--- src/rtl/gbuf_out_drain.sv ---
// rtl/gbuf_out_drain.sv - host-side drain of the output global buffer
// Walks GBUFF_OUT row-major and streams lane-masked result words over valid/ready.
module gbuf_out_drain #(
  parameter int WORD_W   = 128,
  parameter int ELEM_W   = 32,
  parameter int IDX_W    = 16,
  parameter int BASE_IDX = 0,
  parameter int RD_LAT   = 1
) (
  input  logic                     clk,
  input  logic                     rst,
  input  logic                     start,
  input  logic [3:0]               m,
  input  logic [3:0]               n,
  output logic [IDX_W-1:0]         index_out,
  output logic                     rd_en,
  input  logic [WORD_W-1:0]        data_out_o,
  output logic                     out_valid,
  input  logic                     out_ready,
  output logic [WORD_W-1:0]        out_data,
  output logic [WORD_W/ELEM_W-1:0] out_keep,
  output logic                     out_last,
  output logic                     busy,
  output logic                     done
);
  localparam int LANES = WORD_W / ELEM_W;
  localparam int CNT_W = 8;

  // The issue/return pipeline below is built for a single-cycle buffer read.
  if (RD_LAT != 1) begin : g_rd_lat_unsupported
  end

  typedef enum logic [1:0] {IDLE, DRAIN, FLUSH, FIN} state_t;

  function automatic logic [LANES-1:0] keep_for(input logic [3:0] col,
                                                input logic [3:0] wpr,
                                                input logic [3:0] n_val);
    logic [LANES-1:0] k;
    int rem;
    k = '1;
    if (col == wpr - 4'd1) begin
      rem = int'(n_val) - int'(col) * LANES;
      for (int i = 0; i < LANES; i++) begin
        if (i >= rem) k[i] = 1'b0;
      end
    end
    return k;
  endfunction

  function automatic logic [WORD_W-1:0] mask_lanes(input logic [WORD_W-1:0] d,
                                                   input logic [LANES-1:0] k);
    logic [WORD_W-1:0] r;
    r = '0;
    for (int i = 0; i < LANES; i++) begin
      if (k[i]) r[i*ELEM_W +: ELEM_W] = d[i*ELEM_W +: ELEM_W];
    end
    return r;
  endfunction

  state_t           state;
  logic [3:0]       n_q;
  logic [3:0]       wpr_q;
  logic [CNT_W-1:0] total_q;
  logic [CNT_W-1:0] issue_cnt;
  logic [3:0]       col;
  logic [LANES-1:0] tag_keep;
  logic             tag_last;

  logic             rd_v;
  logic [LANES-1:0] bus_keep;
  logic             bus_last;
  logic [WORD_W-1:0] bus_word;

  logic [WORD_W-1:0] mem_data [2];
  logic [LANES-1:0]  mem_keep [2];
  logic              mem_last [2];
  logic              wr_ptr;
  logic              rd_ptr;
  logic [1:0]        count;
  logic [1:0]        count_next;

  logic [3:0]       wpr_in;
  logic [CNT_W-1:0] total_in;
  logic             head_stored;
  logic             pop;
  logic             bypass;
  logic             store;
  logic             credit_ok;

  assign wpr_in   = 4'((int'(n) + LANES - 1) / LANES);
  assign total_in = CNT_W'(m) * CNT_W'(wpr_in);
  assign bus_word = mask_lanes(data_out_o, bus_keep);

  // An empty FIFO presents the returning word directly, which keeps the
  // issue-to-credit loop at two cycles so two entries sustain full rate.
  assign head_stored = (count != 2'd0);
  assign out_valid   = head_stored || rd_v;
  assign pop         = out_valid && out_ready;
  assign bypass      = !head_stored && rd_v && out_ready;
  assign store       = rd_v && !bypass;
  assign count_next  = count + {1'b0, store} - {1'b0, pop && head_stored};
  assign credit_ok   = ({1'b0, count_next} + {2'b0, rd_en}) < 3'd2;

  assign out_data = head_stored ? mem_data[rd_ptr] : (rd_v ? bus_word : '0);
  assign out_keep = head_stored ? mem_keep[rd_ptr] : (rd_v ? bus_keep : '0);
  assign out_last = head_stored ? mem_last[rd_ptr] : (rd_v && bus_last);

  always_ff @(posedge clk) begin
    if (rst) begin
      state     <= IDLE;
      busy      <= 1'b0;
      done      <= 1'b0;
      rd_en     <= 1'b0;
      index_out <= '0;
      n_q       <= '0;
      wpr_q     <= '0;
      total_q   <= '0;
      issue_cnt <= '0;
      col       <= '0;
      tag_keep  <= '0;
      tag_last  <= 1'b0;
    end else begin
      done  <= 1'b0;
      rd_en <= 1'b0;
      case (state)
        IDLE: begin
          if (start) begin
            n_q     <= n;
            wpr_q   <= wpr_in;
            total_q <= total_in;
            busy    <= 1'b1;
            if (total_in == '0) begin
              state <= FIN;
            end else begin
              rd_en     <= 1'b1;
              index_out <= IDX_W'(BASE_IDX);
              issue_cnt <= CNT_W'(1);
              col       <= (wpr_in == 4'd1) ? 4'd0 : 4'd1;
              tag_keep  <= keep_for(4'd0, wpr_in, n);
              tag_last  <= (total_in == CNT_W'(1));
              state     <= (total_in == CNT_W'(1)) ? FLUSH : DRAIN;
            end
          end
        end
        DRAIN: begin
          if (issue_cnt < total_q && credit_ok) begin
            rd_en     <= 1'b1;
            index_out <= IDX_W'(BASE_IDX) + IDX_W'(issue_cnt);
            issue_cnt <= issue_cnt + CNT_W'(1);
            col       <= (col == wpr_q - 4'd1) ? 4'd0 : col + 4'd1;
            tag_keep  <= keep_for(col, wpr_q, n_q);
            tag_last  <= (issue_cnt == total_q - CNT_W'(1));
            if (issue_cnt + CNT_W'(1) == total_q) state <= FLUSH;
          end
        end
        FLUSH: begin
          // Finishes on the edge that accepts the final word.
          if (!rd_en && count_next == 2'd0) begin
            done  <= 1'b1;
            busy  <= 1'b0;
            state <= IDLE;
          end
        end
        FIN: begin
          done  <= 1'b1;
          busy  <= 1'b0;
          state <= IDLE;
        end
        default: state <= IDLE;
      endcase
    end
  end

  always_ff @(posedge clk) begin
    if (rst) begin
      rd_v     <= 1'b0;
      bus_keep <= '0;
      bus_last <= 1'b0;
      count    <= '0;
      wr_ptr   <= 1'b0;
      rd_ptr   <= 1'b0;
    end else begin
      rd_v     <= rd_en;
      bus_keep <= tag_keep;
      bus_last <= tag_last;
      if (store) begin
        mem_data[wr_ptr] <= bus_word;
        mem_keep[wr_ptr] <= bus_keep;
        mem_last[wr_ptr] <= bus_last;
        wr_ptr           <= ~wr_ptr;
      end
      if (pop && head_stored) rd_ptr <= ~rd_ptr;
      count <= count_next;
    end
  end

endmodule

--- config.mk ---
export PLATFORM = asap7
export DESIGN_NAME = gbuf_out_drain
export DESIGN_NICKNAME = d
export VERILOG_FILES = /design/src/rtl/gbuf_out_drain.sv
export SDC_FILE = /design/constraint.sdc
export NUM_CORES = 1
export LEC_CHECK = 0
export BUFFER_PORTS_ARGS = -buffer_cell BUFx3_ASAP7_75t_R
export CELL_PAD_IN_SITES_DETAIL_PLACEMENT = 1
export CELL_PAD_IN_SITES_GLOBAL_PLACEMENT = 1
export CORE_ASPECT_RATIO = 0.7
export CORE_MARGIN = 1
export CORE_UTILIZATION = 35
export CORNER = WC
export CTS_BUF_LIST = BUFx16f_ASAP7_75t_R
export CTS_CLUSTER_DIAMETER = 5
export DETAILED_ROUTE_END_ITERATION = 10
export PLACE_DENSITY_LB_ADDON = 0.2
export SLEW_MARGIN = 25
export SYNTH_ARGS = -nofsm -noshare
export SYNTH_HDL_FRONTEND = slang
export SYNTH_SLANG_ARGS = --single-unit
--- constraint.sdc ---
# times in ps, capacitances in fF
create_clock -name clk -period 680 [get_ports clk]
set_input_delay 68 -clock clk [delete_from_list [all_inputs] [get_ports clk]]
set_output_delay 68 -clock clk [all_outputs]
set_load 3 [all_outputs]
==> flow_summary.ini, run 1 <==
[status]
status = complete, no violations

[global_routing]
grt_pass1_wl_um = 10000
overflow = 0
grt_max_degree = 91
first_global_vias = 18862
grt_use_total_pct = 9.40

[critical_path]
endpoint_kind = output pin
rrSetupSlack_ps = 73
rr_startpoint = issue_cnt[1]$_SDFFE_PP0P_
worstPathRequired_ps = 612
crit_path_max_fanout = 33
crit_type = register to output pin
cp-startpoint = rd_v$_SDFF_PP0_
critPathLaunchType = register
critPathArrivalTime_ps = 559

[power]
p_total_uw = 1970
comb_power_share_pct = 28.1
internal_power_uw = 1400
p_sw_uw = 560
power_density_nw_per_um2 = 6670
ir_drop_mv = 2.50
p_sw_share_pct = 28.4
pwr-share-clk_pct = 34.6
seqPwrFrac_pct = 37.4
p_leak_uw = 4.52

[sta]
final.setup.tns_ps = 0
max_freq_mhz = 1590
clock_skew_ps = 10.9
hold_viol = 0
relSlewSlack_pct = 29.4
setup_viol = 0
worst_pin_slew_ps = 226
post-route-period-util_pct = 92.2
maxSlewViolCount = 0
min_period_ps = 627
rsz0062_at_grt = no

[synthesis]
ys_types = 42
yosys_warnings = 1
seq_area_frac_synth_pct = 37.4
yosys.area.top_type = DFFHQNx1
synth_area_sq_um = 249
async_flop_share_pct = 0
syn-instance-count = 2155
syn_area_per_cell_sq_um = 0.116
synth_most_common_cell = AO21x1
ys.flop_type = DFFHQNx1
ys_top_cells_by_count = 538 x AO21x1, 320 x DFFHQNx1, 289 x NOR2x1
synth_top_area_share_pct = 37.4
synth_area_leaders = DFFHQNx1 37%, AO21x1 19%, NOR2x1 10%
yosys_register_bits = 320

[cts]
numCtsBuffers = 46
cts.path.max_buffers = 3
cts_tree = done
cts_root_buffer = BUFx16f
clk_pin_slew_worst_paths_ps = 16
ctsResizeCount = 0
postCtsSetupBuffers = 0
cts.sink_count = 320
cts_hold_buffers = 0
insertion_delay_ps = 109
htreeDepth = 2

[worst_hold_path]
hold_path_class = input pin to register
hold_path.startpoint = rst

[finish]
multi_input_area_sq_um = 133
layout-drive-gt1-share_pct = 33.2
fillCellCount = 4514
final_util_pct = 41.8
fin_area_sq_um = 295
seq_area_sq_um = 93.3
diodes = 0
nets = 2520
syn2layout_area_growth_pct = 18.3
fin_cells = 2622

[die]
pin_count = 293
die_height_um = 24.3
core_area_sq_um = 705
dieWidth_um = 33.9
rows = 82
dieArea_sq_um = 825
initial_utilization_pct = 35.4

[placement]
gp_congestion = 0.545
post-place-cells = 2531
dpl_cell_area_sq_um = 272
hpwl_um = 4440
port_buffers = 284

[detailed_routing]
ant_nets = 0
drtIter0Drc = 377
drc = 0
wl_per_cell_um = 2.51
vias = 19105
firstDrtPassIters = 4
viasPerCell = 7.29
drt_wl_total_um = 6590

[run]
cap_viol_max_count = 0
==> area by class of cell <==
cell class | count | share of cell area (%)
Sequential cell | 320 | 31.6
Inverter | 180 | 2.67
Multi-Input combinational cell | 1462 | 45.2
Timing Repair Buffer | 361 | 11.1
Tie cell | 8 | 0.119
Tap cell | 206 | 2.04
Clock buffer | 55 | 5.98
Clock inverter | 30 | 1.24
==> worst paths after layout <==
check / depth (start not counted) / endpoint
hold reg to reg: 1 / bus_last$_SDFF_PP0_
setup / recovery: 6 / out_data[21]
hold / removal: 2 / total_q[4]$_SDFFE_PP0P_
setup reg to reg: 9 / col[3]$_SDFFE_PP0P_
==> layout by cell type (no fill, tap or decap), types with 8 or more instances in the layout <==
cell	count
AND2x2	269
AND3x1	153
AO21x1	538
AOI21x1	10
BUFx16f	59
BUFx2	42
BUFx3	301
DFFHQNx1	319
INVx1	181
INVx2	12
NAND2x1	42
NOR2x1	289
OA211x2	24
OA21x2	25
OAI21x1	8
OR2x2	9
OR3x1	21
OR4x1	8
TIELOx1	8
XNOR2x2	11
==> worst max-delay path: stages (launching register included) <==
cell	delay, ps
DFFHQNx1	103
BUFx2	69
NOR2x1	23
BUFx2	111
AND3x1	61
AO21x1	33
BUFx3	36
==> metal layers <==
metal | up-vias | global-route usage [%] | routed length [um]
M7 | - | 0 | 0
M6 | 0 | 0 | 0
M5 | 0 | 2.10 | 245
M4 | 268 | 2.98 | 505
M3 | 868 | 18.6 | 3000
M2 | 10481 | 22.1 | 2830
M1 | 7488 | - | -
==> power by group through the flow <==
stage / Combinational [uW] / Sequential (uW) / Clock (uW)
after CTS: 551 / 736 / 689
after global routing: 583 / 743 / 708
final: 553 / 736 / 681
after global placement: 540 / 746 / 0
after floorplan: 481 / 735 / 0
after detailed placement: 547 / 748 / 0
==> sequential cells by signal (all words and copies together), names as in the netlist, 2 cells and up, named ones only <==
name / flops
wpr_q: 3
col: 4
issue_cnt: 8
index_out: 8
count: 2
n_q: 4
mem_keep: 8
mem_last: 2
tag_keep: 4
state: 2
mem_data: 256
bus_keep: 4
total_q: 6
==> metrics by stage <==
step | setup WS, ps | hold slack (ps)
2_1_floorplan | -10.2 | 73.6
3_3_place_gp | -8.58 | 78.4
3_5_place_dp | -24.0 | 78.0
4_1_cts | 41.0 | 2.01
5_1_grt | 29.1 | 8.48
6_report | 52.9 | 9.53
==> logic make-up after synthesis <==
group / Yosys count / share of synthesized area (%)
adder cells (fa/ha/maj): 2 / 0.134
XOR/XNOR: 16 / 1.04
AND/OR/NAND/NOR: 814 / 28.9
buffers and inverters: 372 / 9.09
flip-flops: 320 / 37.4
other: 1 / 0.0175
AO/OA/AOI/OAI: 630 / 23.4
No activity file was read; power rests on OpenSTA's default activity.
==> run 2: changes to the inputs <==
--- a/config.mk
+++ b/config.mk
@@ -10,7 +10,7 @@
 export CELL_PAD_IN_SITES_GLOBAL_PLACEMENT = 1
 export CORE_ASPECT_RATIO = 0.7
 export CORE_MARGIN = 1
-export CORE_UTILIZATION = 35
+export CORE_UTILIZATION = 40
 export CORNER = WC
 export CTS_BUF_LIST = BUFx16f_ASAP7_75t_R
 export CTS_CLUSTER_DIAMETER = 5
==> run 2 against run 1 <==
Against the previous run:
- hold slack better by 12 ps
- sequential power hardly changed
- setup slack better by 8.7 ps
- register-to-register slack improved by 5 ps
- die area down 12%
- critical path type unchanged
==> flow_summary.ini, run 2 (same netlist as run 1, synthesis figures left out) <==
[critical_path]
crit_chain = BUFx5, NOR2x1, AO21x1, AO21x1, BUFx3
crit_type = register to output pin
max_stage_delay_ps = 165
endpoint_kind = output pin
critPathLaunchType = register
worstPathRequired_ps = 612
critPathArrivalTime_ps = 550
crit_top_cell = AO21x1
cpMaxStageDelayCell = DFFHQNx3
crit_path_max_fanout = 43

[cts]
cts_root_buffer = BUFx16f
cts.sink_count = 320
cts_tree = done
insertion_delay_ps = 106
cts.path.max_buffers = 3
numCtsBuffers = 43
clk_pin_slew_worst_paths_ps = 19
ctsResizeCount = 0
htreeDepth = 2
postCtsSetupBuffers = 0
cts_hold_buffers = 0

[detailed_routing]
vias = 18835
route.m3.wl_um = 2860
wl_per_cell_um = 2.45
wl_m4_um = 519
viasPerCell = 7.26
drtIter0Drc = 435
drt_wl_total_um = 6350
drc = 0
m2_length_um = 2730
ant_nets = 0
firstDrtPassIters = 4

[sta]
min_period_ps = 618
worst_pin_slew_ps = 215
clock_skew_ps = 10.3
final.setup.tns_ps = 0
rsz0062_at_grt = no
setup_viol = 0
post-route-period-util_pct = 91.0
maxSlewViolCount = 0
hold_viol = 0
max_freq_mhz = 1620
relSlewSlack_pct = 32.9

[global_routing]
overflow = 0
first_global_vias = 18533
grt_pass1_wl_um = 9770
grt_use_total_pct = 10.3
grt_max_degree = 91

[finish]
fillCellCount = 4177
largest_register = mem_data
final_common_cell = AO21x1
diodes = 0
syn2layout_area_growth_pct = 17.7
layout_common_cells = 538 x AO21x1, 319 x DFFHQNx1, 294 x BUFx3
nets = 2507
largest_register_ffs = 256
layout-drive-gt1-share_pct = 32.7
fin_area_sq_um = 294

[die]
rows = 77
pin_count = 293
initial_utilization_pct = 40.3
core_area_sq_um = 620
dieArea_sq_um = 729
die_height_um = 22.9
dieWidth_um = 31.9

[power]
seqPwrFrac_pct = 38.2
internal_power_uw = 1350
power_density_nw_per_um2 = 6550
ir_drop_mv = 2.46
pwr-share-clk_pct = 33.3
p_sw_share_pct = 29.6
p_sw_uw = 569
comb_power_share_pct = 28.5
p_leak_uw = 4.46

[placement]
gp_congestion = 0.559
port_buffers = 284
hpwl_um = 4250
dpl_cell_area_sq_um = 272

[status]
status = complete, no violations

[worst_hold_path]
hold_path_class = input pin to register

[run]
cap_viol_max_count = 0
==> run 2: changes by cell type in the layout (fill, tap and decap cells not counted), sizes merged <==
cell,previous run,this run
INV,204,198
CKINVDC,6,14
BUF,416,398
==> run 2: critical path: cells and delay by family (launching register included) <==
kind                   cells  cell delay, ps
flip-flops                 1             165
AO/OA/AOI/OAI              2              76
AND/OR/NAND/NOR            1              34
buffers and inverters      2             153
==> run 2: power by group through the flow <==
stage	combinational [uW]	sequential, uW	clock (uW)
after global routing	578	741	666
after detailed placement	546	747	0
after floorplan	481	735	0
after global placement	537	745	0
after CTS	551	735	647
final	548	734	641
==> run 2: area by class of cell <==
| class | instances | area [sq um] | share of cell area [%] |
|---|---|---|---|
| multi-input combinational | 1462 | 133 | 45.4 |
| sequential | 320 | 93.3 | 31.8 |
| timing repair buffer | 351 | 31.7 | 10.8 |
| clock buffer | 47 | 15.1 | 5.13 |
| inverter | 180 | 7.87 | 2.68 |
| clock inverter | 32 | 6.21 | 2.11 |
| tap | 193 | 5.63 | 1.92 |
| tie | 8 | 0.350 | 0.119 |
==> run 2: per-stage QoR <==
| stage | hold slack [ps] | power [uW] | util (%) | std cells | setup slack [ps] |
|---|---|---|---|---|---|
| floorplan | 73.6 | 1220 | - | 2162 | -10.2 |
| global placement | 79.1 | 1280 | 43.7 | 2510 | -6.02 |
| detailed placement | 79.4 | 1290 | 43.9 | 2512 | -11.7 |
| CTS | 13.5 | 1930 | 47.3 | 2591 | 49.7 |
| global route | 15.6 | 1990 | 47.4 | 2593 | 35.6 |
| finish | 22.0 | 1920 | 47.4 | 2593 | 61.5 |
==> run 2: path summary, 6_finish.rpt <==
kind | startpoint | to | slack (ps) | cells after the start
worst max-delay path | register | out_data[72] | 62 | 5
worst min-delay path | data_out_o[28] | mem_data[1][28]$_DFFE_PP_ | 22 | 3
worst max register to register | issue_cnt[1]$_SDFFE_PP0P_ | col[3]$_SDFFE_PP0P_ | 77 | 9
worst min register to register | tag_last$_SDFFE_PP0P_ | bus_last$_SDFF_PP0_ | 72 | 1
==> run 2: per-layer routing <==
layer | up-vias | global-route usage (%) | share of wire (%)
M1 | 7459 | - | -
M2 | 10261 | 25.2 | 43
M6 | 0 | 0 | 0
M4 | 261 | 2.88 | 8.2
M3 | 854 | 19.6 | 45
M5 | 0 | 2.67 | 3.8
M7 | - | 0 | 0
==> run 3: changes to the inputs <==
--- a/config.mk
+++ b/config.mk
@@ -5,15 +5,16 @@
 export SDC_FILE = /design/constraint.sdc
 export NUM_CORES = 1
 export LEC_CHECK = 0
+export ABC_AREA = 1
 export BUFFER_PORTS_ARGS = -buffer_cell BUFx3_ASAP7_75t_R
 export CELL_PAD_IN_SITES_DETAIL_PLACEMENT = 1
 export CELL_PAD_IN_SITES_GLOBAL_PLACEMENT = 1
 export CORE_ASPECT_RATIO = 0.7
 export CORE_MARGIN = 1
-export CORE_UTILIZATION = 40
+export CORE_UTILIZATION = 41
 export CORNER = WC
 export CTS_BUF_LIST = BUFx16f_ASAP7_75t_R
-export CTS_CLUSTER_DIAMETER = 5
+export CTS_CLUSTER_DIAMETER = 50
 export DETAILED_ROUTE_END_ITERATION = 10
 export PLACE_DENSITY_LB_ADDON = 0.2
 export SLEW_MARGIN = 25
==> run 3 against run 2 <==
Against the previous run:
- hold slack worse by 15 ps
- clock skew down 0.24 ps
- sequential share of layout area up 2.3 points
- setup slack worse by 20 ps
- final area down 6.6%
- critical path depth unchanged
- sequential power up 14%
- critical path type unchanged
- largest cell class unchanged
- largest power group unchanged
==> flow_summary.ini, run 3 <==
[finish]
fin_cells = 2354
final_util_pct = 45.2
final_common_cell = DFFHQNx1
largest_register = mem_data
largest_register_ffs = 256
syn2layout_area_growth_pct = 9.24
layout_common_cells = 319 x DFFHQNx1, 313 x NAND2x1, 312 x NOR2x1
layout-drive-gt1-share_pct = 26.5
nets = 2293
diodes = 0

[synthesis]
yosys_warnings = 1
syn-instance-count = 2083
seq_area_frac_synth_pct = 37.2
synth_area_leaders = DFFHQNx1 37%, NAND2x1 11%, NOR2x1 11%
synth_area_sq_um = 251
async_flop_share_pct = 0
synth_top_area_share_pct = 37.2
yosys_register_bits = 320
synth_most_common_cell = DFFHQNx1
ys_top_cells_by_count = 320 x DFFHQNx1, 313 x NAND2x1, 312 x NOR2x1
ys_types = 31
yosys.area.top_type = DFFHQNx1
ys.flop_type = DFFHQNx1
syn_area_per_cell_sq_um = 0.120

[sta]
final.setup.tns_ps = 0
min_period_ps = 638
worst_pin_slew_ps = 230
max_freq_mhz = 1570
hold_viol = 0
maxSlewViolCount = 0
rsz0062_at_grt = no
post-route-period-util_pct = 93.9
clock_skew_ps = 10.1
relSlewSlack_pct = 28.1
hold_slack_ps = 7.22
setup_viol = 0

[cts]
insertion_delay_ps = 102
clk_pin_slew_worst_paths_ps = 25
htreeDepth = 1
numCtsBuffers = 19
ctsResizeCount = 0
cts_root_buffer = BUFx16f
cts_hold_buffers = 0
cts.sink_count = 320
postCtsSetupBuffers = 0
cts.path.max_buffers = 3
cts_tree = done

[detailed_routing]
wl_per_cell_um = 2.47
firstDrtPassIters = 4
drtIter0Drc = 354
drt_wl_total_um = 5820
vias = 17511
ant_nets = 0
viasPerCell = 7.44
drc = 0

[worst_hold_path]
hold_path_class = input pin to register

[critical_path]
timing.critical_path.buf_inv = 2
cpMaxStageDelayCell = DFFHQNx1
endpoint_kind = output pin
critPathLaunchType = register
crit_family = buffers and inverters
worstPathRequired_ps = 612
critPathArrivalTime_ps = 570
crit_path_max_fanout = 89
max_stage_delay_ps = 117
crit_chain = NAND2x1, NOR2x1, BUFx5, AO32x1, BUFx3
crit_type = register to output pin

[power]
p_leak_uw = 3.58
p_total_uw = 1970
ir_drop_mv = 2.54
power_density_nw_per_um2 = 7200

[status]
status = complete, no violations

[die]
dieArea_sq_um = 717
rows = 76
dieWidth_um = 31.6
initial_utilization_pct = 41.4
core_area_sq_um = 606
die_height_um = 22.7
pin_count = 293

[placement]
port_buffers = 284
post-place-cells = 2312
gp_congestion = 0.558
hpwl_um = 3880

[global_routing]
grt_pass1_wl_um = 9080
grt_max_degree = 102
overflow = 0
grt_use_total_pct = 9.66
first_global_vias = 17071

[run]
cap_viol_max_count = 0
[run 3: changes by cell type in the layout (fill, tap and decap cells not counted), sizes merged, moves of 41 or more]
cell,before,now
OAI21,8,51
AO21,539,280
BUF,398,357
NAND2,42,332
AO32,0,134
INV,198,90
AND2,269,142
AOI21,10,51
AND3,153,23
[run 3: cells by family (layout without fill, tap and decap cells)]
kind of cell	after synthesis	in the layout	share of synthesized area, %
simple gates	830	830	29.8
compound gates	545	545	22.1
buf+inv	375	448	10.1
flops	320	320	37.2
xor+xnor	11	11	0.703
fa+ha+maj	1	1	0.0813
other cells	1	8	0.0174
[run 3: power breakdown]
part	switching (uW)	leakage, uW	internal, uW
Combinational	416	2.48	386
Clock	158	0.165	178
Sequential	124	0.932	710
[run 3: worst paths after layout]
path / startpoint / to / slack, ps / cells after the start
worst min register to register: tag_last$_SDFFE_PP0P_ / bus_last$_SDFF_PP0_ / 75 / 1
worst max-delay path: count[0]$_SDFF_PP0_ / out_keep[2] / 42 / 5
worst min-delay path: n[1] / n_q[1]$_SDFFE_PP0P_ / 7 / 2
worst max register to register: issue_cnt[2]$_SDFFE_PP0P_ / state[0]$_SDFFE_PP0P_ / 76 / 12
[run 3: routing by layer]
metal | global-route usage (%) | vias to the layer above | routed length [um]
M6 | 0 | 0 | 0
M1 | - | 6877 | -
M7 | 0 | - | 0
M2 | 23.5 | 9637 | 2500
M3 | 19.1 | 791 | 2670
M5 | 1.75 | 0 | 185
M4 | 2.80 | 206 | 461
[run 3: worst reg2reg max path, delay by kind of cell (launching register included)]
family / cells / stage delay [ps]
compound gates: 3 / 71
simple gates: 8 / 335
flops: 1 / 105
buf+inv: 1 / 72
[run 3: layout make-up]
class | count | area [sq um]
Clock buffer | 22 | 7.06
Clock inverter | 10 | 0.875
Fill cell | 3844 | 332
Inverter | 81 | 3.70
Multi-Input combinational cell | 1387 | 132
Sequential cell | 320 | 93.3
Tap cell | 191 | 5.57
Tie cell | 8 | 0.350
Timing Repair Buffer | 335 | 31.1
[run 3: stage by stage]
stage	instance area (sq um)	setup WS (ps)
floorplan	251	43.1
global placement	264	-5.24
detailed placement	264	-25.7
CTS	272	39.5
global route	274	21.4
finish	274	41.7
